This design was run with a modified .lib file in place of the original IHP SG13G2 PDK's. Gate delays, capacitances and power were changed (see the excerpt below), so these are not the results of the original IHP SG13G2. The PDK's .lef, .gds and wire RC files are unchanged.

==> src/rtl/store_rmw_unit.sv <==
// Sub-word store engine between the datapath B register and data memory.
// Word stores go straight to a memory write; byte/halfword stores read the
// containing word, merge the addressed lane(s) and write the word back.
// Illegal halfword/word offsets are rejected without touching memory.
//
// Ports:
//   i_clk, i_rst_n          clock (rising edge), async active-low reset
//   i_start                 request strobe, sampled only when idle
//   i_addr, i_store_data    byte address and store source
//   i_store_size            0x: word, 10: byte, 11: halfword
//   o_mem_addr              word-aligned memory address
//   o_mem_rd, o_mem_wr      read / write requests, held until i_mem_ready
//   o_mem_wdata             merged write word
//   i_mem_rdata             read data, valid with i_mem_ready during a read
//   i_mem_ready             memory completed the current request
//   o_busy, o_done          in-flight flag and one-cycle completion pulse
//   o_misaligned            one-cycle reject pulse, coincident with o_done
module store_rmw_unit #(
    parameter int unsigned DATA_W = 32,
    parameter int unsigned ADDR_W = 32
) (
    input  logic              i_clk,
    input  logic              i_rst_n,
    input  logic              i_start,
    input  logic [ADDR_W-1:0] i_addr,
    input  logic [DATA_W-1:0] i_store_data,
    input  logic [1:0]        i_store_size,
    output logic [ADDR_W-1:0] o_mem_addr,
    output logic              o_mem_rd,
    output logic              o_mem_wr,
    output logic [DATA_W-1:0] o_mem_wdata,
    input  logic [DATA_W-1:0] i_mem_rdata,
    input  logic              i_mem_ready,
    output logic              o_busy,
    output logic              o_done,
    output logic              o_misaligned
);

    localparam int unsigned LANES = DATA_W / 8;
    localparam int unsigned OFF_W = $clog2(LANES);

    typedef enum logic [2:0] {
        StIdle,
        StRead,
        StMerge,
        StWrite,
        StDone,
        StErr
    } state_e;

    state_e r_state;
    state_e w_state_next;

    logic [ADDR_W-1:0] r_addr;
    logic [DATA_W-1:0] r_data;
    logic [1:0]        r_size;
    logic [DATA_W-1:0] r_merge;

    logic [OFF_W-1:0]  w_off_in;
    logic              w_reject;
    logic              w_accept;
    logic [OFF_W-1:0]  w_off;
    logic [OFF_W+2:0]  w_lsb;
    logic [DATA_W-1:0] w_merged;

    // Legality is judged on the incoming request so IDLE can branch to ERR directly.
    assign w_off_in = i_addr[OFF_W-1:0];
    assign w_reject = i_store_size[1] ? (i_store_size[0] & w_off_in[0])
                                      : (w_off_in != '0);
    assign w_accept = (r_state == StIdle) && i_start;

    assign w_off = r_addr[OFF_W-1:0];
    assign w_lsb = {w_off, 3'b000};

    // Lane merge; halfword offsets are even, so the 16-bit slice never runs off the word.
    always_comb begin
        w_merged = r_merge;
        if (r_size[0]) begin
            w_merged[w_lsb +: 16] = r_data[15:0];
        end else begin
            w_merged[w_lsb +: 8] = r_data[7:0];
        end
    end

    // State register
    always_ff @(posedge i_clk or negedge i_rst_n) begin
        if (!i_rst_n) begin
            r_state <= StIdle;
        end else begin
            r_state <= w_state_next;
        end
    end

    // Next-state logic
    always_comb begin
        w_state_next = r_state;
        unique case (r_state)
            StIdle: begin
                if (i_start) begin
                    if (w_reject) begin
                        w_state_next = StErr;
                    end else if (!i_store_size[1]) begin
                        w_state_next = StWrite;
                    end else begin
                        w_state_next = StRead;
                    end
                end
            end
            StRead:  if (i_mem_ready) w_state_next = StMerge;
            StMerge: w_state_next = StWrite;
            StWrite: if (i_mem_ready) w_state_next = StDone;
            StDone:  w_state_next = StIdle;
            StErr:   w_state_next = StIdle;
            default: w_state_next = StIdle;
        endcase
    end

    // Request capture and merge register
    always_ff @(posedge i_clk or negedge i_rst_n) begin
        if (!i_rst_n) begin
            r_addr  <= '0;
            r_data  <= '0;
            r_size  <= '0;
            r_merge <= '0;
        end else begin
            if (w_accept) begin
                r_addr <= i_addr;
                r_data <= i_store_data;
                r_size <= i_store_size;
            end
            if (r_state == StRead && i_mem_ready) begin
                r_merge <= i_mem_rdata;
            end else if (r_state == StMerge) begin
                r_merge <= w_merged;
            end
        end
    end

    // Outputs decode the state register only: no path from i_mem_ready.
    always_comb begin
        o_mem_rd     = (r_state == StRead);
        o_mem_wr     = (r_state == StWrite);
        o_busy       = (r_state == StRead) || (r_state == StMerge) || (r_state == StWrite);
        o_done       = (r_state == StDone) || (r_state == StErr);
        o_misaligned = (r_state == StErr);
        o_mem_addr   = {r_addr[ADDR_W-1:OFF_W], {OFF_W{1'b0}}};
        o_mem_wdata  = r_size[1] ? r_merge : r_data;
    end

endmodule

==> config.mk <==
export PLATFORM = ihp-sg13g2
export DESIGN_NAME = store_rmw_unit
export DESIGN_NICKNAME = d
export VERILOG_FILES = /design/src/rtl/store_rmw_unit.sv
export SDC_FILE = /design/constraint.sdc
export NUM_CORES = 1
export LEC_CHECK = 0
export BUFFER_PORTS_ARGS = -buffer_cell sg13g2_buf_2
export CORE_UTILIZATION = 50
export DETAILED_ROUTE_END_ITERATION = 10
export LIB_FILES = /design/modified/sg13g2_stdcell_typ_1p20V_25C.lib
export PLACE_DENSITY = 0.79
export SYNTH_ARGS = -nofsm -noshare
export SYNTH_HDL_FRONTEND = slang
export SYNTH_SLANG_ARGS = --single-unit
==> constraint.sdc <==
create_clock -name i_clk -period 2.15 [get_ports i_clk]
set_input_delay 0.1075 -clock i_clk [delete_from_list [all_inputs] [get_ports i_clk]]
set_output_delay 0.1075 -clock i_clk [all_outputs]
set_load 0.1 [all_outputs]
==> ihp-sg13g2_excerpts/config.mk <==
# From ihp-sg13g2/config.mk (excerpt)
# The design's config.mk overrides what is set with ?=.
export DONT_USE_CELLS += \
sg13g2_lgcp_1 \
sg13g2_sighold \
sg13g2_slgcp_1 \
sg13g2_dfrbp_2
export IO_PLACER_V ?= Metal2
export IO_PLACER_H ?= Metal3
export CORE_MARGIN ?= 17.5
export PLACE_DENSITY ?= 0.65
export MIN_ROUTING_LAYER    ?= Metal2
export MAX_ROUTING_LAYER    ?= Metal5
==> ihp-sg13g2_excerpts/tech.lef <==
# From ihp-sg13g2/lef/sg13g2_tech.lef (excerpt)
LAYER Metal1
  TYPE ROUTING ;
  DIRECTION HORIZONTAL ;
  PITCH 0.42 ;
  WIDTH 0.16 ;
END Metal1
LAYER Metal2
  TYPE ROUTING ;
  DIRECTION VERTICAL ;
  PITCH 0.48 ;
  WIDTH 0.20 ;
END Metal2
LAYER Metal3
  TYPE ROUTING ;
  DIRECTION HORIZONTAL ;
  PITCH 0.42 ;
  WIDTH 0.20 ;
END Metal3
LAYER Metal4
  TYPE ROUTING ;
  DIRECTION VERTICAL ;
  PITCH 0.48 ;
  WIDTH 0.20 ;
END Metal4
LAYER Metal5
  TYPE ROUTING ;
  DIRECTION HORIZONTAL ;
  PITCH 0.42 ;
  WIDTH 0.20 ;
END Metal5
# From ihp-sg13g2/lef/sg13g2_stdcell.lef (excerpt)
SITE CoreSite
  CLASS CORE ;
  SIZE 0.48 BY 3.78 ;
END CoreSite
==> ihp-sg13g2_excerpts/setRC.tcl <==
# From ihp-sg13g2/setRC.tcl (excerpt)
# Resistance in kohm and capacitance in pF, per um of wire. Final timing uses extracted values instead.
set_layer_rc -layer Metal2 -resistance 2.53519E-03 -capacitance 1.69121E-04
set_layer_rc -layer Metal3 -resistance 1.54329E-03 -capacitance 1.82832E-04
set_layer_rc -layer Metal4 -resistance 6.31424E-04 -capacitance 1.66454E-04
set_layer_rc -layer Metal5 -resistance 6.84051E-04 -capacitance 8.57431E-05
set_wire_rc -signal -resistance 2.07259E-03 -capacitance 1.73072E-04
set_wire_rc -clock -resistance 2.48603E-03 -capacitance 1.44812E-04
==> ihp-sg13g2_excerpts/modified/cells.lib <==
/* Modified .lib (not the original IHP SG13G2 values) */
/* Excerpt of the modified library that the flow read. Cells: for some kinds of gate, the type with
   the most total area after synthesis of the first run. Some cells of the worst setup path after
   layout of the first run are included. Some of that path's arcs have their delay table, with only
   the index points near the path's slews and loads. Of an arc's conditions, only those that set its
   delay on the path are kept. Further tables are examples, with their first few index points only.
   Other cells, attributes and tables are omitted. */
/* /design/modified/sg13g2_stdcell_typ_1p20V_25C.lib (modified) */
library (sg13g2_stdcell_typ_1p20V_25C) {
  delay_model : table_lookup;
  capacitive_load_unit (1,pf);
  leakage_power_unit : "1pW";
  time_unit : "1ns";
  voltage_unit : "1V";
  input_threshold_pct_fall : 50;
  input_threshold_pct_rise : 50;
  nom_voltage : 1.2;
  output_threshold_pct_fall : 50;
  output_threshold_pct_rise : 50;
  slew_lower_threshold_pct_fall : 20;
  slew_lower_threshold_pct_rise : 20;
  slew_upper_threshold_pct_fall : 80;
  slew_upper_threshold_pct_rise : 80;
  power_lut_template (POWER_7x7ds1) {
    variable_1 : input_transition_time;
    variable_2 : total_output_net_capacitance;
  }
  lu_table_template (TIMING_DELAY_7x7ds1) {
    variable_1 : input_net_transition;
    variable_2 : total_output_net_capacitance;
  }
  power_lut_template (passive_POWER_7x1ds1) {
    variable_1 : input_transition_time;
  }
  cell (sg13g2_a21o_1) {
    area : 12.7008;
    cell_leakage_power : 66.4843;
    pin (X) {
      direction : "output";
      function : "((A1*A2)+B1)";
      max_capacitance : 0.3;
      timing () {
        related_pin : "A1";
        timing_sense : positive_unate;
        timing_type : combinational;
        cell_rise (TIMING_DELAY_7x7ds1) {
          index_1 ("0.0186, 0.0966");
          index_2 ("0.001, 0.0234");
          values ( \
            "0.103384, 0.193869", \
            "0.149303, 0.239948" \
          );
        }
      }
    }
    pin (A1) {
      direction : "input";
      capacitance : 0.00266323;
      rise_capacitance : 0.00265578;
      fall_capacitance : 0.00267069;
    }
    pin (A2) {
      direction : "input";
      capacitance : 0.00275119;
      rise_capacitance : 0.00279436;
      fall_capacitance : 0.00270801;
    }
    pin (B1) {
      direction : "input";
      capacitance : 0.002579;
      rise_capacitance : 0.00264204;
      fall_capacitance : 0.00251596;
    }
  }
  cell (sg13g2_and2_1) {
    area : 9.072;
    cell_leakage_power : 89.4465;
    pin (X) {
      direction : "output";
      function : "(A*B)";
      max_capacitance : 0.3;
      timing () {
        related_pin : "A";
        timing_sense : positive_unate;
        timing_type : combinational;
        cell_rise (TIMING_DELAY_7x7ds1) {
          index_1 ("0.0186, 0.0966");
          index_2 ("0.001, 0.0234");
          values ( \
            "0.0762421, 0.155344", \
            "0.11326, 0.193482" \
          );
        }
      }
    }
    pin (A) {
      direction : "input";
      capacitance : 0.00203405;
      rise_capacitance : 0.0020355;
      fall_capacitance : 0.00203259;
    }
    pin (B) {
      direction : "input";
      capacitance : 0.0020289;
      rise_capacitance : 0.0020716;
      fall_capacitance : 0.00198619;
    }
  }
  cell (sg13g2_buf_1) {
    area : 7.2576;
    cell_leakage_power : 50.7458;
    pin (X) {
      direction : "output";
      function : "A";
      max_capacitance : 0.3;
      timing () {
        related_pin : "A";
        timing_sense : positive_unate;
        timing_type : combinational;
        cell_rise (TIMING_DELAY_7x7ds1) {
          index_1 ("0.174, 0.3294, 0.6408");
          index_2 ("0.0234, 0.039, 0.0648");
          values ( \
            "0.222013, 0.278646, 0.372163", \
            "0.263515, 0.320042, 0.413136", \
            "0.32371, 0.379752, 0.472728" \
          );
        }
      }
      internal_power () {
        related_pin : "A";
        rise_power (POWER_7x7ds1) {
          index_1 ("0.0186, 0.0966, 0.174");
          index_2 ("0.001, 0.0234");
          values ( \
            "0.00571442, 0.00612442", \
            "0.00544305, 0.00577911", \
            "0.00548104, 0.00572757" \
          );
        }
      }
    }
    pin (A) {
      direction : "input";
      capacitance : 0.00233129;
      rise_capacitance : 0.00236151;
      fall_capacitance : 0.00230107;
    }
  }
  cell (sg13g2_buf_2) {
    area : 9.072;
    pin (X) {
      direction : "output";
      function : "A";
      max_capacitance : 0.6;
      timing () {
        related_pin : "A";
        timing_sense : positive_unate;
        timing_type : combinational;
        cell_fall (TIMING_DELAY_7x7ds1) {
          index_1 ("0.0186, 0.0966");
          index_2 ("0.078, 0.1296, 0.216");
          values ( \
            "0.205018, 0.279741, 0.4044", \
            "0.253984, 0.328661, 0.453281" \
          );
        }
      }
    }
    pin (A) {
      direction : "input";
      capacitance : 0.00269784;
      rise_capacitance : 0.00274289;
      fall_capacitance : 0.00265279;
    }
  }
  cell (sg13g2_dfrbpq_1) {
    area : 48.9888;
    cell_leakage_power : 342.046;
    pin (Q) {
      direction : "output";
      function : "IQ";
      max_capacitance : 0.3;
      timing () {
        related_pin : "CLK";
        timing_sense : non_unate;
        timing_type : rising_edge;
        cell_rise (TIMING_DELAY_7x7ds1) {
          index_1 ("0.0186, 0.0966, 0.174");
          index_2 ("0.039, 0.0648");
          values ( \
            "0.368172, 0.468071", \
            "0.421356, 0.520758", \
            "0.456853, 0.556239" \
          );
        }
      }
    }
    pin (CLK) {
      direction : "input";
      capacitance : 0.00246502;
      rise_capacitance : 0.00264272;
      fall_capacitance : 0.00225769;
      internal_power () {
        rise_power (passive_POWER_7x1ds1) {
          index_1 ("0.0186, 0.0966, 0.174");
          values ( \
            "0.0122619, 0.0118332, 0.0118625" \
          );
        }
      }
    }
    pin (D) {
      direction : "input";
      capacitance : 0.00126346;
      rise_capacitance : 0.00125448;
      fall_capacitance : 0.00127245;
    }
    pin (RESET_B) {
      direction : "input";
      capacitance : 0.00452713;
      rise_capacitance : 0.00453597;
      fall_capacitance : 0.00451976;
    }
    ff (IQ,IQN) {
      clear : "RESET_B'";
      clocked_on : "CLK";
      next_state : "D";
    }
  }
  cell (sg13g2_inv_1) {
    area : 5.4432;
    cell_leakage_power : 35.9118;
    pin (Y) {
      direction : "output";
      function : "!(A)";
      max_capacitance : 0.3;
      timing () {
        related_pin : "A";
        timing_sense : negative_unate;
        timing_type : combinational;
        cell_rise (TIMING_DELAY_7x7ds1) {
          index_1 ("0.0186, 0.0966");
          index_2 ("0.001, 0.0234, 0.039");
          values ( \
            "0.0329035, 0.135835, 0.205019", \
            "0.0637334, 0.203806, 0.275747" \
          );
        }
      }
    }
    pin (A) {
      direction : "input";
      capacitance : 0.00346961;
      rise_capacitance : 0.00353223;
      fall_capacitance : 0.00340701;
    }
  }
  cell (sg13g2_mux2_1) {
    area : 18.144;
    cell_leakage_power : 103.462;
    pin (X) {
      direction : "output";
      function : "(!S*A0)+(S*A1)";
      max_capacitance : 0.3;
      timing () {
        related_pin : "S";
        timing_sense : negative_unate;
        timing_type : combinational;
        when : "(A0 * !A1)";
        cell_fall (TIMING_DELAY_7x7ds1) {
          index_1 ("0.3294, 0.6408, 1.263");
          index_2 ("0.001, 0.0234");
          values ( \
            "0.389381, 0.504188", \
            "0.467046, 0.581894", \
            "0.574614, 0.690712" \
          );
        }
      }
      internal_power () {
        related_pin : "S";
        rise_power (POWER_7x7ds1) {
          index_1 ("0.0186, 0.0966");
          index_2 ("0.001, 0.0234");
          values ( \
            "0.00680758, 0.00709303", \
            "0.00673907, 0.00701005" \
          );
        }
      }
    }
    pin (A0) {
      direction : "input";
      capacitance : 0.00283616;
      rise_capacitance : 0.00287947;
      fall_capacitance : 0.00279284;
    }
    pin (A1) {
      direction : "input";
      capacitance : 0.0029423;
      rise_capacitance : 0.00298544;
      fall_capacitance : 0.00289917;
    }
    pin (S) {
      direction : "input";
      capacitance : 0.00515132;
      rise_capacitance : 0.00519852;
      fall_capacitance : 0.00510411;
    }
  }
  cell (sg13g2_nand3_1) {
    area : 9.072;
    cell_leakage_power : 61.9012;
    pin (Y) {
      direction : "output";
      function : "!(A*B*C)";
      max_capacitance : 0.3;
      timing () {
        related_pin : "A";
        timing_sense : negative_unate;
        timing_type : combinational;
        cell_rise (TIMING_DELAY_7x7ds1) {
          index_1 ("0.0186, 0.0966");
          index_2 ("0.001, 0.0234, 0.039");
          values ( \
            "0.0466259, 0.162685, 0.241379", \
            "0.0897154, 0.24091, 0.322135" \
          );
        }
      }
    }
    pin (A) {
      direction : "input";
      capacitance : 0.0024766;
      rise_capacitance : 0.00250754;
      fall_capacitance : 0.00244567;
    }
    pin (B) {
      direction : "input";
      capacitance : 0.00258816;
      rise_capacitance : 0.00267882;
      fall_capacitance : 0.0024975;
    }
    pin (C) {
      direction : "input";
      capacitance : 0.00256209;
      rise_capacitance : 0.00266621;
      fall_capacitance : 0.00245796;
    }
  }
  cell (sg13g2_nor2b_1) {
    area : 9.072;
    cell_leakage_power : 82.0625;
    pin (Y) {
      direction : "output";
      function : "!(A+!B_N)";
      max_capacitance : 0.3;
      timing () {
        related_pin : "A";
        timing_sense : negative_unate;
        timing_type : combinational;
        cell_rise (TIMING_DELAY_7x7ds1) {
          index_1 ("0.0186, 0.0966");
          index_2 ("0.001, 0.0234, 0.039");
          values ( \
            "0.0671118, 0.319367, 0.490686", \
            "0.110683, 0.386384, 0.557922" \
          );
        }
      }
    }
    pin (A) {
      direction : "input";
      capacitance : 0.00333277;
      rise_capacitance : 0.00341701;
      fall_capacitance : 0.00324852;
    }
    pin (B_N) {
      direction : "input";
      capacitance : 0.00258316;
      rise_capacitance : 0.00261759;
      fall_capacitance : 0.00254874;
    }
  }
  cell (sg13g2_o21ai_1) {
    area : 9.072;
    cell_leakage_power : 45.5904;
    pin (Y) {
      direction : "output";
      function : "!((A1+A2)*B1)";
      max_capacitance : 0.3;
      timing () {
        related_pin : "A1";
        timing_sense : negative_unate;
        timing_type : combinational;
        cell_rise (TIMING_DELAY_7x7ds1) {
          index_1 ("0.0186, 0.0966, 0.174");
          index_2 ("0.001, 0.0234");
          values ( \
            "0.108283, 0.362276", \
            "0.154464, 0.414772", \
            "0.184492, 0.459699" \
          );
        }
      }
    }
    pin (A1) {
      direction : "input";
      capacitance : 0.00273096;
      rise_capacitance : 0.00280599;
      fall_capacitance : 0.00265593;
    }
    pin (A2) {
      direction : "input";
      capacitance : 0.00270589;
      rise_capacitance : 0.00285731;
      fall_capacitance : 0.00255446;
    }
    pin (B1) {
      direction : "input";
      capacitance : 0.0025998;
      rise_capacitance : 0.00267269;
      fall_capacitance : 0.00252691;
    }
  }
  cell (sg13g2_or4_1) {
    area : 14.5152;
    cell_leakage_power : 78.1887;
    pin (X) {
      direction : "output";
      function : "(A+B+C+D)";
      max_capacitance : 0.3;
      timing () {
        related_pin : "A";
        timing_sense : positive_unate;
        timing_type : combinational;
        cell_rise (TIMING_DELAY_7x7ds1) {
          index_1 ("0.0186, 0.0966");
          index_2 ("0.001, 0.0234, 0.039");
          values ( \
            "0.139153, 0.282613, 0.373635", \
            "0.227898, 0.371043, 0.462095" \
          );
        }
      }
    }
    pin (A) {
      direction : "input";
      capacitance : 0.00292427;
      rise_capacitance : 0.00293915;
      fall_capacitance : 0.00290939;
    }
    pin (B) {
      direction : "input";
      capacitance : 0.00282178;
      rise_capacitance : 0.00286144;
      fall_capacitance : 0.00278213;
    }
    pin (C) {
      direction : "input";
      capacitance : 0.00278476;
      rise_capacitance : 0.00284237;
      fall_capacitance : 0.00272716;
    }
    pin (D) {
      direction : "input";
      capacitance : 0.00269199;
      rise_capacitance : 0.00280982;
      fall_capacitance : 0.00257415;
    }
  }
  cell (sg13g2_tielo) {
    area : 7.2576;
    cell_leakage_power : 27.1886;
    pin (L_LO) {
      direction : "output";
      function : "0";
    }
  }
}
The following results are with the modified .lib, not the original.
## After elaboration in Yosys (flattened, before gate mapping)

Index checks and enable logic that the tools add are counted.

| storage, ports and cells | value |
|---|---|
| input port bits | 102 |
| bits in registers | 101 |
| output and inout port bits | 69 |
| logic and storage cells | 41 |

| cells by class | value |
|---|---|
| equality and inequality tests | 8 |
| $add $sub $neg | 1 |
| bitwise gates (word level) | 1 |
| shifts and indexed selects | 4 |
| mux-type cells | 13 |
| reduce and logical (&&, ||, !) cells | 9 |

Operators by type and width:

| cell | number |
|---|---|
| two-way mux 32 bit | 4 |
| bitwise mux 32 bit | 2 |
| variable shift 16 x 7 -> 32 bit, first input constant | 1 |
| variable shift 8 x 7 -> 32 bit, first input constant | 1 |
| indexed part select 16 x 7 -> 32 bit | 1 |
| indexed part select 8 x 7 -> 32 bit | 1 |
| two-way mux 3 bit | 4 |
| case mux 3 bit (4 select lines) | 1 |
| negation 5 -> 7 bit | 1 |
| equality test 3 x 2 -> 1 bit, second input constant | 2 |
| equality test 3 bit, second input constant | 2 |
| != test 2 x 1 -> 1 bit, second input constant | 2 |
| nonzero test 2 bit | 2 |
| equality test 3 x 1 -> 1 bit, second input constant | 1 |
| zero test 3 bit | 1 |
| logical OR 1 bit | 3 |
| AND reduction 3 bit | 1 |
| logical AND 1 bit | 2 |
| two-way mux 2 bit | 1 |
| != test 2 bit, second input constant | 1 |
| AND 1 bit | 1 |
| two-way mux 1 bit | 1 |

## Logic depth before layout (Yosys ltp)

Gate-level depths: netlist of the first run.

| depth | value |
|---|---|
| word-level depth | 6 |
| mapped depth | 8 |

## Worst setup path after synthesis of the first run

OpenSTA, ideal clock, no wires.

| path | value |
|---|---|
| kind | reg2out |
| from | register r_state[0] |
| to | output port o_mem_rd |
| path slack | -160 ps |
| path buffers | 3 |
| data required time | 2043 ps |
| stages on the path, launching flop included | 6 |
| arrival time | 2203 ps |
| cell sequence | dfrbpq_1 > buf_8 > nor2b_1 > buf_2 > buf_1 > nor2b_1 |

| between the ends | value |
|---|---|
| longest elaborated chain between the ends | 1 |

RTL lines:

| item | RTL line | text |
|---|---|---|
| start, declared | 51 | `state_e r_state;` |
| start signal, assigned | 88 | `r_state <= StIdle;` |
| start signal, assigned | 90 | `r_state <= w_state_next;` |
| equality test 3 x 1 -> 1 bit | 141 | `o_mem_rd = (r_state == StRead);` |
| end, declared | 29 | `output logic o_mem_rd,` |

Every way passes these cells.

## Worst setup path after layout of the first run

| path | value |
|---|---|
| from | register r_size[1] |
| to | output port o_mem_wdata[29] |

| between the ends | value |
|---|---|
| longest elaborated chain between the ends | 1 |

RTL lines:

| item | RTL line | text |
|---|---|---|
| start, declared | 56 | `logic [1:0] r_size;` |
| start signal, assigned | 129 | `r_size <= i_store_size;` |
| two-way mux 32 bit | 147 | `o_mem_wdata = r_size[1] ? r_merge : r_data;` |
| end, declared | 31 | `output logic [DATA_W-1:0] o_mem_wdata,` |

Every way passes these cells.

## Cells and area after synthesis of the first run, for the excerpt's cell types

Instances and area:

| library cell | number | total area (um^2) |
|---|---|---|
| dfrbpq_1 | 101 | 4947.9 |
| mux2_1 | 106 | 1923.3 |
| buf_1 | 44 | 319.3 |
| nand3_1 | 33 | 299.4 |
| o21ai_1 | 33 | 299.4 |
| a21o_1 | 17 | 215.9 |
| nor2b_1 | 13 | 117.9 |
| buf_2 | 10 | 90.7 |
| inv_1 | 10 | 54.4 |
| and2_1 | 4 | 36.3 |
| or4_1 | 2 | 29.0 |
| tielo | 1 | 7.3 |
| other types (17) | 86 | 948.3 |
| all cells | 460 | 9289.1 |

## Worst setup path after layout of the first run, arc by arc

Extracted parasitics: loads include the wires, and delays are computed at the effective capacitance, not at the whole load.

| launch | value |
|---|---|
| kind | reg2out |
| clock arrival at the launching flip-flop | 0.4504 ns |

Arcs:

| library cell | pins | edge in and out | wire delay to the input (ns) | input transition (ns) | fanout | load (pF) | cell delay (ns) | arrival at the output (ns) |
|---|---|---|---|---|---|---|---|---|
| dfrbpq_1 | CLK -> Q | rise -> rise | 0.0000 | 0.0512 | 7 | 0.0407 | 0.3965 | 0.8469 |
| buf_1 | A -> X | rise -> rise | 0.0002 | 0.2361 | 8 | 0.0629 | 0.3805 | 1.2276 |
| mux2_1 | S -> X | rise -> fall | 0.0019 | 0.3386 | 1 | 0.0058 | 0.4162 | 1.6458 |
| buf_2 | A -> X | fall -> fall | 0.0001 | 0.0742 | 1 | 0.1076 | 0.2807 | 1.9266 |

| at the end point | value |
|---|---|
| arrival time | 1.9294 ns |
| data required time | 2.0425 ns |
| path slack | 0.1131 ns |

The following results are with the modified .lib, not the original.
==> qor.tcl, run 1 <==
set qor(run_status) {finished with violations}
set qor(gr-usage-all-layers_pct) 9.64
set qor(detailed_place.area_um2) 10600
set qor(grt-busiest-layer) {Metal2}
set qor(cts-htree-levels) 4
set qor(dieArea_um2) 29300
set qor(endpoint_kind) {output pin}
set qor(worstPathArrival_ns) 1.93
set qor(worst_slew_pin_slew_ns) 0.409
set qor(cp_slowest_stage_delay_ns) 0.42
set qor(route.detailed.vias_per_inst) 5.87
set qor(ys_warn_count) 1
set qor(port_buffers) 168
set qor(setup.worst_path.end) {o_mem_wdata[29]}
set qor(synth.top_cells.by_area) {sg13g2_dfrbpq_1 53%, sg13g2_mux2_1 21%, sg13g2_buf_1 3.4%, sg13g2_nand3_1 3.2%, sg13g2_o21ai_1 3.2%}
set qor(clock.fmax_mhz) 491
set qor(slew-limit-headroom_pct) 83.7
set qor(final.setup_skew_ns) 0.00450
set qor(rr_endpoint) {r_data[20]}
set qor(cts_made_buffers) 17
set qor(metal3_length_um) 9000
set qor(final_antenna_net_count) 0
set qor(critical-path-slowest-cell) {sg13g2_mux2_1}
set qor(p_per_cell_area_nw_per_um2) 877
set qor(place_hpwl_um) 15800
set qor(final-setup-viol-count) 0
set qor(violations) {max-fanout violations}
set qor(fanout_violations) 1
set qor(metal4_capacity_usage_during_global_routing_pct) 0.233
set qor(postRouteWirelength_um) 21400
set qor(route.detailed.wl_per_inst_um) 29.5
set qor(yosys.cell_types.count) 29
set qor(die_x_um) 171
set qor(finish.utilization_pct) 68.8
set qor(r2r_cells) 5
set qor(synth.ff_latch_count) 101
set qor(finalNetCount) 819
set qor(ir_drop_uv) 7440
set qor(setup.reg_to_reg.worst_slack_ns) 0.12
set qor(period_needed_ns) 2.04
set qor(row_count) 35
set qor(metal4_wirelength_um) 806
set qor(worst_setup_path_start_kind) {flip-flop}
set qor(post-route-worst-setup-slack_ns) 0.113
set qor(fp.dieH_um) 171
set qor(cts_tree) {done}
set qor(final_layout_size_suffix_gt1_share_pct) 30.0
set qor(area_growth_syn_to_layout_pct) 33.1
set qor(fin_total_pwr_uw) 10800
set qor(final-hold-violation-count) 0
set qor(synth.cell_area_um2) 9290
set qor(ctsLongestPathBuffers) 2
set qor(syn_inst) 460
set qor(top_level_ports) 171
set qor(postCtsSetupBuffers) 0
set qor(static-leakage-power_uw) 0.231
set qor(drtPass1Iterations) 4
set qor(min_path_type) {input port to flip-flop}
set qor(worst_r2r_startpoint) {r_state[2]}
set qor(number_of_global_route_vias_before_repair) 4451
set qor(timing.setup.critical_path_class) {flip-flop to output pin}
set qor(setup-tns-final_ns) 0
set qor(grt_max_degree) 17
set qor(grt_pass1_wl_um) 31400
set qor(syn_avg_cell_area_um2) 20.2
set qor(clk_transition_reported_paths_ns) 0.05
set qor(cell_by_cell_listing_of_the_critical_path) {buf_1, mux2_1, buf_2}
set qor(dp_slack_ns) 0.173
set qor(clockRootBuffer) {sg13g2_buf_4}
set qor(max_cap_viol_count) 0
set qor(n_tap_cell) 0
set qor(report.final.slew_viol_count) 0
set qor(drc_violation_count_after_routing) 0
set qor(synth_top_area_share_pct) 53.3
set qor(rsz0062_at_grt) {false}
set qor(critical_path.startpoint) {r_size[1]}
set qor(fin_area_um2) 12400
set qor(grtUsagemetal3_pct) 14.5
set qor(crit_path_max_fanout) 8
set qor(tritoncts_num_sinks) 101
set qor(initial_utilization_pct) 51.7
set qor(core_area_um2) 18000
set qor(metal2_length_um) 11600
set qor(global_routing_metal2_resource_utilization_pct) 24.9
set qor(post-synth-top-area-cell) {sg13g2_dfrbpq_1}
set qor(routed-via-count) 4259
set qor(detailedRoute.firstIterationViolations) 234
set qor(place_congestion) 0.560
set qor(grt_antenna_before_repair) 0
set qor(seq_area_frac_synth_pct) 53.3
set qor(antenna_cells_inserted) 0
set qor(layout_worst_path_cycle_share_pct) 94.7
set qor(cp.required_ns) 2.04
set qor(globalRouteOverflowTotal) 0
set qor(clock_latency_ns) 0.45
where the power goes:
group	switching [uW]	internal [uW]
registers	435	4210
logic	3690	1400
clock network	445	665
total	4570	6270
synth_stat cells (all sizes together):
master / number
mux2: 106
dfrbpq: 101
buf: 67
nand3: 33
o21ai: 33
nand2: 19
a21o: 17
a22oi: 16
nor2b: 16
a21oi: 11
nand2b: 11
inv: 10
nor2: 7
and2: 4
nor3: 2
or4: 2
nand3b: 1
nand4: 1
nor4: 1
or2: 1
tielo: 1
layer usage:
metal	part of all wire, %	up-vias
Metal1	-	2179
Metal2	54	1940
Metal3	42	136
Metal4	3.8	4
Metal5	0.070	-
cells by family after synthesis:
group | synth area share (%)
buffers and inverters | 7.85
AO/OA/AOI/OAI | 8.55
AND/OR/NAND/NOR | 9.55
other | 0.0781
flip-flops | 53.3
multiplexers | 20.7
placed cells by master (no fill, tap or decap):
| cell | Yosys | routed |
|---|---|---|
| sg13g2_nor2_2 | 3 | 3 |
| sg13g2_nand4_1 | 1 | 1 |
| sg13g2_nor2b_2 | 3 | 7 |
| sg13g2_nand2_1 | 19 | 19 |
| sg13g2_buf_2 | 10 | 188 |
| sg13g2_inv_1 | 10 | 10 |
| sg13g2_buf_1 | 44 | 50 |
| sg13g2_nor2b_1 | 13 | 9 |
| sg13g2_nor2_1 | 4 | 4 |
| sg13g2_nand2b_1 | 10 | 10 |
| sg13g2_tielo | 1 | 2 |
| sg13g2_nand3b_1 | 1 | 1 |
| sg13g2_nand2b_2 | 1 | 1 |
| sg13g2_a21oi_1 | 10 | 10 |
| sg13g2_mux2_1 | 106 | 106 |
| sg13g2_a21o_1 | 17 | 17 |
| sg13g2_nor3_1 | 2 | 2 |
| sg13g2_a21oi_2 | 1 | 1 |
| sg13g2_a22oi_1 | 16 | 16 |
| sg13g2_dlygate4sd3_1 | 0 | 76 |
| sg13g2_nor4_1 | 1 | 1 |
| sg13g2_buf_4 | 7 | 1 |
| sg13g2_buf_8 | 5 | 17 |
| sg13g2_or4_1 | 2 | 2 |
| sg13g2_or2_1 | 1 | 1 |
| sg13g2_nand3_1 | 33 | 33 |
| sg13g2_o21ai_1 | 33 | 33 |
| sg13g2_dfrbpq_1 | 101 | 101 |
| sg13g2_and2_1 | 4 | 4 |
final cells by class:
type                    count  area, um2
tie cells                   2       14.5
flip-flops and latches    101       4950
repair buffers            304       3230
clock buffers              28        492
multi-input cells         281       3620
fillers                   752       5610
inverters                  10       54.4
per-stage QoR:
step | hold slack [ns] | instances
final | 0.0362 | 726
after global routing | 0.00290 | 726
after CTS | 0.000510 | 724
after detailed placement | 0.408 | 622
after global placement | 0.406 | 622
after floorplan | 0.242 | 461
sequential cells by signal, summed over array words and instances (netlist names):
| register | flops |
|---|---|
| r_addr | 32 |
| r_data | 32 |
| r_merge | 32 |
| r_size | 2 |
| r_state | 3 |
critical path: cells and delay by family, from the launching register on:
kind | cells | cell delay [ns]
flip-flops | 1 | 0.40
multiplexers | 1 | 0.42
buffers and inverters | 2 | 0.66
how the worst min path moves through the flow:
| stage | start | to | slack [ns] | depth (start not counted) |
|---|---|---|---|---|
| after floorplan | i_rst_n | r_addr[0] | 0.24 | 0 |
| after detailed placement | i_addr[26] | r_addr[26] | 0.41 | 2 |
| after global routing | i_mem_rdata[31] | r_merge[31] | 0.003 | 4 |
| final | i_mem_rdata[26] | r_merge[26] | 0.04 | 4 |
| after global placement | i_addr[9] | r_addr[9] | 0.41 | 2 |
| after CTS | i_mem_rdata[19] | r_merge[19] | 0.0005 | 3 |
timing repair:
action	in CTS	in global routing
hold buffers	74	2
gates resized for setup	0	4
endpoints found under the hold margin	75	2
setup endpoints to repair	0	8
No activity file was read; power rests on OpenSTA's default activity.
==> run 2: changes to the inputs <==
Clock period 2.15 ns to 2.25 ns, I/O delays scaled along.
The following results are with the modified .lib, not the original.
==> run 2 against run 1 <==
  * The flow still finishes with violations (max-fanout violations)
  * Core utilization decreased by 0.32 points
  * Global-route usage grew 0.13 points
  * Power fell by 4.8%
  * Highest routed layer unchanged
==> qor.tcl, run 2 (synthesized netlist as in run 1, its figures left out) <==
set qor(place_hpwl_um) 16000 ;# +1.1%
set qor(setup-tns-final_ns) 0 ;# unchanged
set qor(layout.cells.most_common) {sg13g2_buf_2}
set qor(routed-via-count) 4234 ;# -0.59%
set qor(crit_path_max_fanout) 8 ;# unchanged
set qor(postRouteWirelength_um) 21300 ;# -0.72%
set qor(metal4_wirelength_um) 943 ;# +17%
set qor(final-hold-violation-count) 0 ;# unchanged
set qor(die_x_um) 171 ;# unchanged
set qor(initial_utilization_pct) 51.7 ;# unchanged
set qor(report.final.slew_viol_count) 0 ;# unchanged
set qor(multiInputGateArea_um2) 3610 ;# -0.30%
set qor(drc_violation_count_after_routing) 0 ;# unchanged
set qor(port_buffers) 168 ;# unchanged
set qor(number_of_global_route_vias_before_repair) 4629 ;# +4.0%
set qor(clock_latency_ns) 0.45 ;# about the same
set qor(route.detailed.vias_per_inst) 5.86 ;# -0.17%
set qor(period_needed_ns) 2.06
set qor(dieArea_um2) 29300 ;# unchanged
set qor(antenna_cells_inserted) 0 ;# unchanged
set qor(grt_max_degree) 17 ;# unchanged
set qor(fp.dieH_um) 171 ;# unchanged
set qor(slew-limit-headroom_pct) 84.1 ;# +0.37 points
set qor(run_status) {finished with violations}
set qor(cts_made_buffers) 17 ;# unchanged
set qor(worst_slew_pin_slew_ns) 0.400 ;# -0.00919 ns
set qor(final_antenna_net_count) 0 ;# unchanged
set qor(layout_worst_path_cycle_share_pct) 91.4
set qor(gr-usage-all-layers_pct) 9.77 ;# +0.13 points
set qor(final-setup-viol-count) 0 ;# unchanged
set qor(cts-htree-levels) 4 ;# unchanged
set qor(cp.required_ns) 2.14 ;# +0.10 ns
set qor(tritoncts_num_sinks) 101 ;# unchanged
set qor(place_congestion) 0.564 ;# +0.77%
set qor(layout_top_registers) {r_addr: 32 flops, r_data: 32 flops, r_merge: 32 flops}
set qor(fillers) 778 ;# +3.5%
set qor(violations) {max-fanout violations}
set qor(p_per_cell_area_nw_per_um2) 839 ;# -4.3%
set qor(metal3_length_um) 8980 ;# -0.23%
set qor(globalRouteOverflowTotal) 0 ;# unchanged
set qor(timing.setup.critical_path_class) {flip-flop to output pin}
set qor(n_tap_cell) 0 ;# unchanged
set qor(worst_setup_path_start_kind) {flip-flop}
set qor(dp_slack_ns) 0.290 ;# +0.118 ns
set qor(rsz0062_at_grt) {false}
set qor(clock.fmax_mhz) 486
set qor(drtPass1Iterations) 4 ;# unchanged
set qor(metal2_length_um) 11300 ;# -2.3%
set qor(placedCellCount) 621 ;# -0.16%
set qor(max_cap_viol_count) 0 ;# unchanged
set qor(ir_drop_uv) 8940 ;# +20%
set qor(top_level_ports) 171 ;# unchanged
set qor(number_of_standard_cells_in_the_layout_taps_in_and_fillers_out) 723 ;# -0.41%
set qor(fanout_violations) 1 ;# unchanged
set qor(final.setup_skew_ns) 0.00511 ;# +0.000603 ns
set qor(postCtsSetupBuffers) 0 ;# unchanged
set qor(static-leakage-power_uw) 0.230 ;# -0.78%
set qor(combined_flip_flop_and_latch_cell_area_um2) 4950 ;# about the same
set qor(clk_transition_reported_paths_ns) 0.05 ;# about the same
set qor(grt_antenna_before_repair) 0 ;# unchanged
set qor(route.detailed.wl_per_inst_um) 29.4 ;# -0.31%
set qor(core_area_um2) 18000 ;# unchanged
set qor(worstPathArrival_ns) 1.94 ;# about the same
set qor(cts_tree) {done}
set qor(area_growth_syn_to_layout_pct) 32.4
set qor(detailedRoute.firstIterationViolations) 228 ;# -2.6%
set qor(ctsLongestPathBuffers) 2 ;# unchanged
set qor(grt_pass1_wl_um) 31900 ;# +1.5%
set qor(final_cell_mix) {183 x sg13g2_buf_2, 106 x sg13g2_mux2_1, 100 x sg13g2_dfrbpq_1}
set qor(clockRootBuffer) {sg13g2_buf_4}
set qor(min_path_type) {input port to flip-flop}
set qor(endpoint_kind) {output pin}
set qor(finalNetCount) 816 ;# -0.37%
set qor(final_layout_size_suffix_gt1_share_pct) 29.2 ;# -0.84 points
set qor(row_count) 35 ;# unchanged
set qor(post-route-worst-setup-slack_ns) 0.193 ;# +0.0797 ns
[run 2: repair_timing]
action,4_1_cts,5_1_grt
endpoints found under the hold margin,75,0
gates resized for setup,1,1
endpoints found under the setup margin,8,8
cloned,0,0
hold buffers,74,0
[run 2: routing by layer]
| layer | up-vias | part of all wire, % | global-route usage (%) |
|---|---|---|---|
| Metal2 | 1955 | 53 | 24.8 |
| Metal1 | 2171 | - | - |
| Metal3 | 106 | 42 | 14.8 |
| Metal4 | 2 | 4.4 | 0.637 |
| Metal5 | - | 0.047 | 0 |
[run 2: final cells by class]
cell class              instances  share of cell area [%]
clock buffers                  28                    4.00
multi-input cells             281                    29.3
tie cells                       2                   0.118
flip-flops and latches        101                    40.2
repair buffers                301                    25.9
inverters                      10                   0.442
[run 2: worst paths after layout]
kind                                   end            start  slack, ns  cells after the start
hold reg to reg                r_merge[26]      r_merge[26]       0.43                      1
setup / recovery           o_mem_wdata[25]        r_size[1]       0.19                      4
max in group asynchronous      r_merge[22]          i_rst_n       1.00                      5
setup reg to reg               r_merge[22]       r_state[0]       0.23                      6
min in group asynchronous       r_addr[23]          i_rst_n       0.46                      2
hold / removal                 r_merge[17]  i_mem_rdata[17]       0.02                      3
[run 2: critical path, cell delays in order, from the launching register on]
cell and delay (ns):
sg13g2_dfrbpq_2 0.35, sg13g2_buf_1 0.23, sg13g2_buf_2 0.26, sg13g2_mux2_1 0.36
sg13g2_buf_2 0.28
[run 2: power breakdown]
| part | internal, uW | total (uW) | switching [uW] |
|---|---|---|---|
| logic | 1330 | 4840 | 3510 |
| registers | 4020 | 4440 | 415 |
| clock network | 635 | 1050 | 414 |
| total | 5980 | 10300 | 4340 |
[run 2: through the flow]
step,util (%),instance area (um2),power [uW],hold slack (ns)
floorplan,-,9300,8350,0.247
global placement,59.0,10600,9110,0.411
detailed placement,59.0,10600,9210,0.413
CTS,68.5,12300,10300,0.00326
global route,68.5,12300,10700,0.0159
finish,68.5,12300,10300,0.0222
==> run 3: changes to the inputs <==
Settings changed: CELL_PAD_IN_SITES_DETAIL_PLACEMENT from default to 2, CELL_PAD_IN_SITES_GLOBAL_PLACEMENT from default to 2, CORE_UTILIZATION 50 to 35, PLACE_DENSITY 0.79 to default, PLACE_DENSITY_LB_ADDON from default to 0.1.
The following results are with the modified .lib, not the original.
==> run 3 against run 2 <==
  * The flow still finishes with violations (max-fanout violations)
  * First-iteration DRC count decreased by 43%
  * Clock-buffer cell count unchanged
  * Setup slack got worse by 0.0084 ns
  * Non-clock buffer count decreased by 27
  * Sequential cell count unchanged
  * Critical path depth decreased by 1
  * Clock skew increased by 0.0011 ns
  * Sequential share of layout area increased by 0.19 points
  * Critical endpoint is now o_mem_wdata[11]
  * Largest cell class unchanged
==> qor.tcl, run 3 (synthesized netlist as in run 1, its figures left out) <==
set qor(final_layout_size_suffix_gt1_share_pct) 30.7 ;# +1.6 points
set qor(die_x_um) 198 ;# +16%
set qor(place_congestion) 0.578 ;# +2.5%
set qor(layout_worst_path_cycle_share_pct) 91.8 ;# +0.37 points
set qor(antenna_cells_inserted) 0 ;# unchanged
set qor(holdPathEnd) {r_data[4]}
set qor(finish.utilization_pct) 47.5 ;# -21 points
set qor(period_needed_ns) 2.07 ;# +0.00842 ns
set qor(cts_made_buffers) 17 ;# unchanged
set qor(cp.required_ns) 2.14 ;# about the same
set qor(worst_setup_path_start_kind) {flip-flop}
set qor(row_count) 42 ;# +20%
set qor(number_of_global_route_vias_before_repair) 4720 ;# +2.0%
set qor(postRouteWirelength_um) 24200 ;# +14%
set qor(crit_path_max_fanout) 8 ;# unchanged
set qor(sequentialPowerShare_pct) 40.7 ;# -2.3 points
set qor(min_path_type) {input port to flip-flop}
set qor(fp.dieH_um) 198 ;# +16%
set qor(clk_transition_reported_paths_ns) 0.04 ;# about the same
set qor(p_int_uw) 6500 ;# +8.6%
set qor(port_buffers) 168 ;# unchanged
set qor(globalRouteOverflowTotal) 0 ;# unchanged
set qor(endpoint_kind) {output pin}
set qor(clock_latency_ns) 0.41 ;# -0.04 ns
set qor(drc_violation_count_after_routing) 0 ;# unchanged
set qor(swShare_pct) 40.9 ;# -1.1 points
set qor(pwr-share-clk_pct) 15.4 ;# +5.2 points
set qor(layout.cells.most_common) {sg13g2_buf_2}
set qor(r2r_cells) 8 ;# +2
set qor(route.detailed.vias_per_inst) 5.80 ;# -0.98%
set qor(worstPathArrival_ns) 1.95 ;# about the same
set qor(final-hold-violation-count) 0 ;# unchanged
set qor(top_level_ports) 171 ;# unchanged
set qor(initial_utilization_pct) 36.1 ;# -16 points
set qor(report.final.slew_viol_count) 0 ;# unchanged
set qor(cts_hold_buffers) 44 ;# -41%
set qor(route.detailed.wl_per_inst_um) 34.8 ;# +18%
set qor(layout_top_registers) {r_addr: 32 flops, r_data: 32 flops, r_merge: 32 flops}
set qor(min-delay-start) {i_store_data[4]}
set qor(p_per_cell_area_nw_per_um2) 899 ;# +7.1%
set qor(cts-htree-levels) 4 ;# unchanged
set qor(detailedRoute.firstIterationViolations) 131 ;# -43%
set qor(grt_max_degree) 17 ;# unchanged
set qor(setup-tns-final_ns) 0 ;# unchanged
set qor(gr-usage-all-layers_pct) 8.23 ;# -1.5 points
set qor(clockRootBuffer) {sg13g2_buf_8}
set qor(hold_ws_ns) 0.0171 ;# -0.00511 ns
set qor(tritoncts_num_sinks) 101 ;# unchanged
set qor(clock.fmax_mhz) 484 ;# -0.41%
set qor(final_antenna_net_count) 0 ;# unchanged
set qor(slew-limit-headroom_pct) 83.2 ;# -0.89 points
set qor(ir_drop_uv) 11300 ;# +26%
set qor(final.setup_skew_ns) 0.00618 ;# +0.00108 ns
set qor(place_hpwl_um) 18800 ;# +18%
set qor(violations) {max-fanout violations}
set qor(final_cell_mix) {186 x sg13g2_buf_2, 106 x sg13g2_mux2_1, 101 x sg13g2_dfrbpq_1}
set qor(area_growth_syn_to_layout_pct) 31.8
set qor(worst_r2r_startpoint) {r_state[1]}
set qor(cts_tree) {done}
set qor(rr_endpoint) {r_merge[24]}
set qor(setup.reg_to_reg.worst_slack_ns) 0.20 ;# -0.03 ns
set qor(postCtsSetupBuffers) 0 ;# unchanged
set qor(fanout_violations) 1 ;# unchanged
set qor(dieArea_um2) 39200 ;# +33%
set qor(max_cap_viol_count) 0 ;# unchanged
set qor(finalNetCount) 789 ;# -3.3%
set qor(rsz0062_at_grt) {false}
set qor(total_switching_power_uw) 4500 ;# +3.7%
set qor(grt_pass1_wl_um) 35700 ;# +12%
set qor(core_area_um2) 25800 ;# +43%
set qor(final-setup-viol-count) 0 ;# unchanged
set qor(timing.setup.critical_path_class) {flip-flop to output pin}
set qor(worst_slew_pin_slew_ns) 0.422 ;# +0.0224 ns
set qor(grt_antenna_before_repair) 0 ;# unchanged
set qor(comb_power_share_pct) 43.9 ;# -3.0 points
set qor(drtPass1Iterations) 4 ;# unchanged
set qor(routed-via-count) 4036 ;# -4.7%
set qor(static-leakage-power_uw) 0.446 ;# +94%
set qor(hold_crit_depth) 2 ;# -1
set qor(n_tap_cell) 0 ;# unchanged
set qor(run_status) {finished with violations}
set qor(ctsLongestPathBuffers) 2 ;# unchanged
set qor(post_cts_resize_count) 0 ;# -1
-- run 3: changes by cell type in the layout (fill, tap and decap cells not counted) --
cell / previous run / this run
sg13g2_dfrbpq_1: 100 / 101
sg13g2_buf_4: 1 / 2
sg13g2_dlygate4sd3_1: 74 / 49
sg13g2_buf_8: 17 / 1
sg13g2_buf_2: 183 / 186
sg13g2_buf_1: 54 / 48
sg13g2_dfrbpq_2: 1 / 0
sg13g2_buf_16: 0 / 16
-- run 3: worst max-delay path by stage --
stage                     from              end  cells past startpoint
finish               r_size[1]  o_mem_wdata[11]                      3
detailed placement  r_state[1]      r_merge[30]                      8
global placement    r_state[0]        r_data[6]                      5
floorplan           r_state[1]         o_mem_wr                      3
CTS                  r_size[1]  o_mem_wdata[11]                      3
global route        r_state[1]      r_merge[24]                      8
-- run 3: power groups by stage --
stage,Sequential (uW),Combinational [uW],Clock (uW)
floorplan,4280,4070,0
global placement,4500,4730,0
detailed placement,4510,4810,0
CTS,4490,4870,1730
global route,4570,5110,1790
finish,4480,4830,1690
-- run 3: layout make-up --
| type | count | area (um2) |
|---|---|---|
| fillers | 1578 | 13500 |
| inverters | 10 | 54.4 |
| repair buffers | 274 | 2770 |
| multi-input cells | 281 | 3610 |
| clock buffers | 28 | 849 |
| tie cells | 2 | 14.5 |
| flip-flops and latches | 101 | 4950 |
-- run 3: through the flow --
step                instances  total power (uW)  instance area [um2]  setup WS [ns]
floorplan                 461              8350                 9300          0.361
detailed placement        619              9320                10600          0.214
finish                    696             11000                12200          0.184
global route              696             11500                12200         0.0164
CTS                       691             11100                12200          0.148
global placement          619              9230                10600          0.273
-- run 3: routing by layer --
metal   global-route usage (%)  routed length [um]  share of wire, %
Metal4                       0                  80              0.33
Metal2                    20.6               13500                56
Metal5                       0                   0                 0
Metal3                    13.1               10600                44
-- run 3: worst max-delay path: stages, from the launching register on --
cell	delay (ns)
sg13g2_dfrbpq_1	0.42
sg13g2_buf_1	0.37
sg13g2_mux2_1	0.45
sg13g2_buf_2	0.30
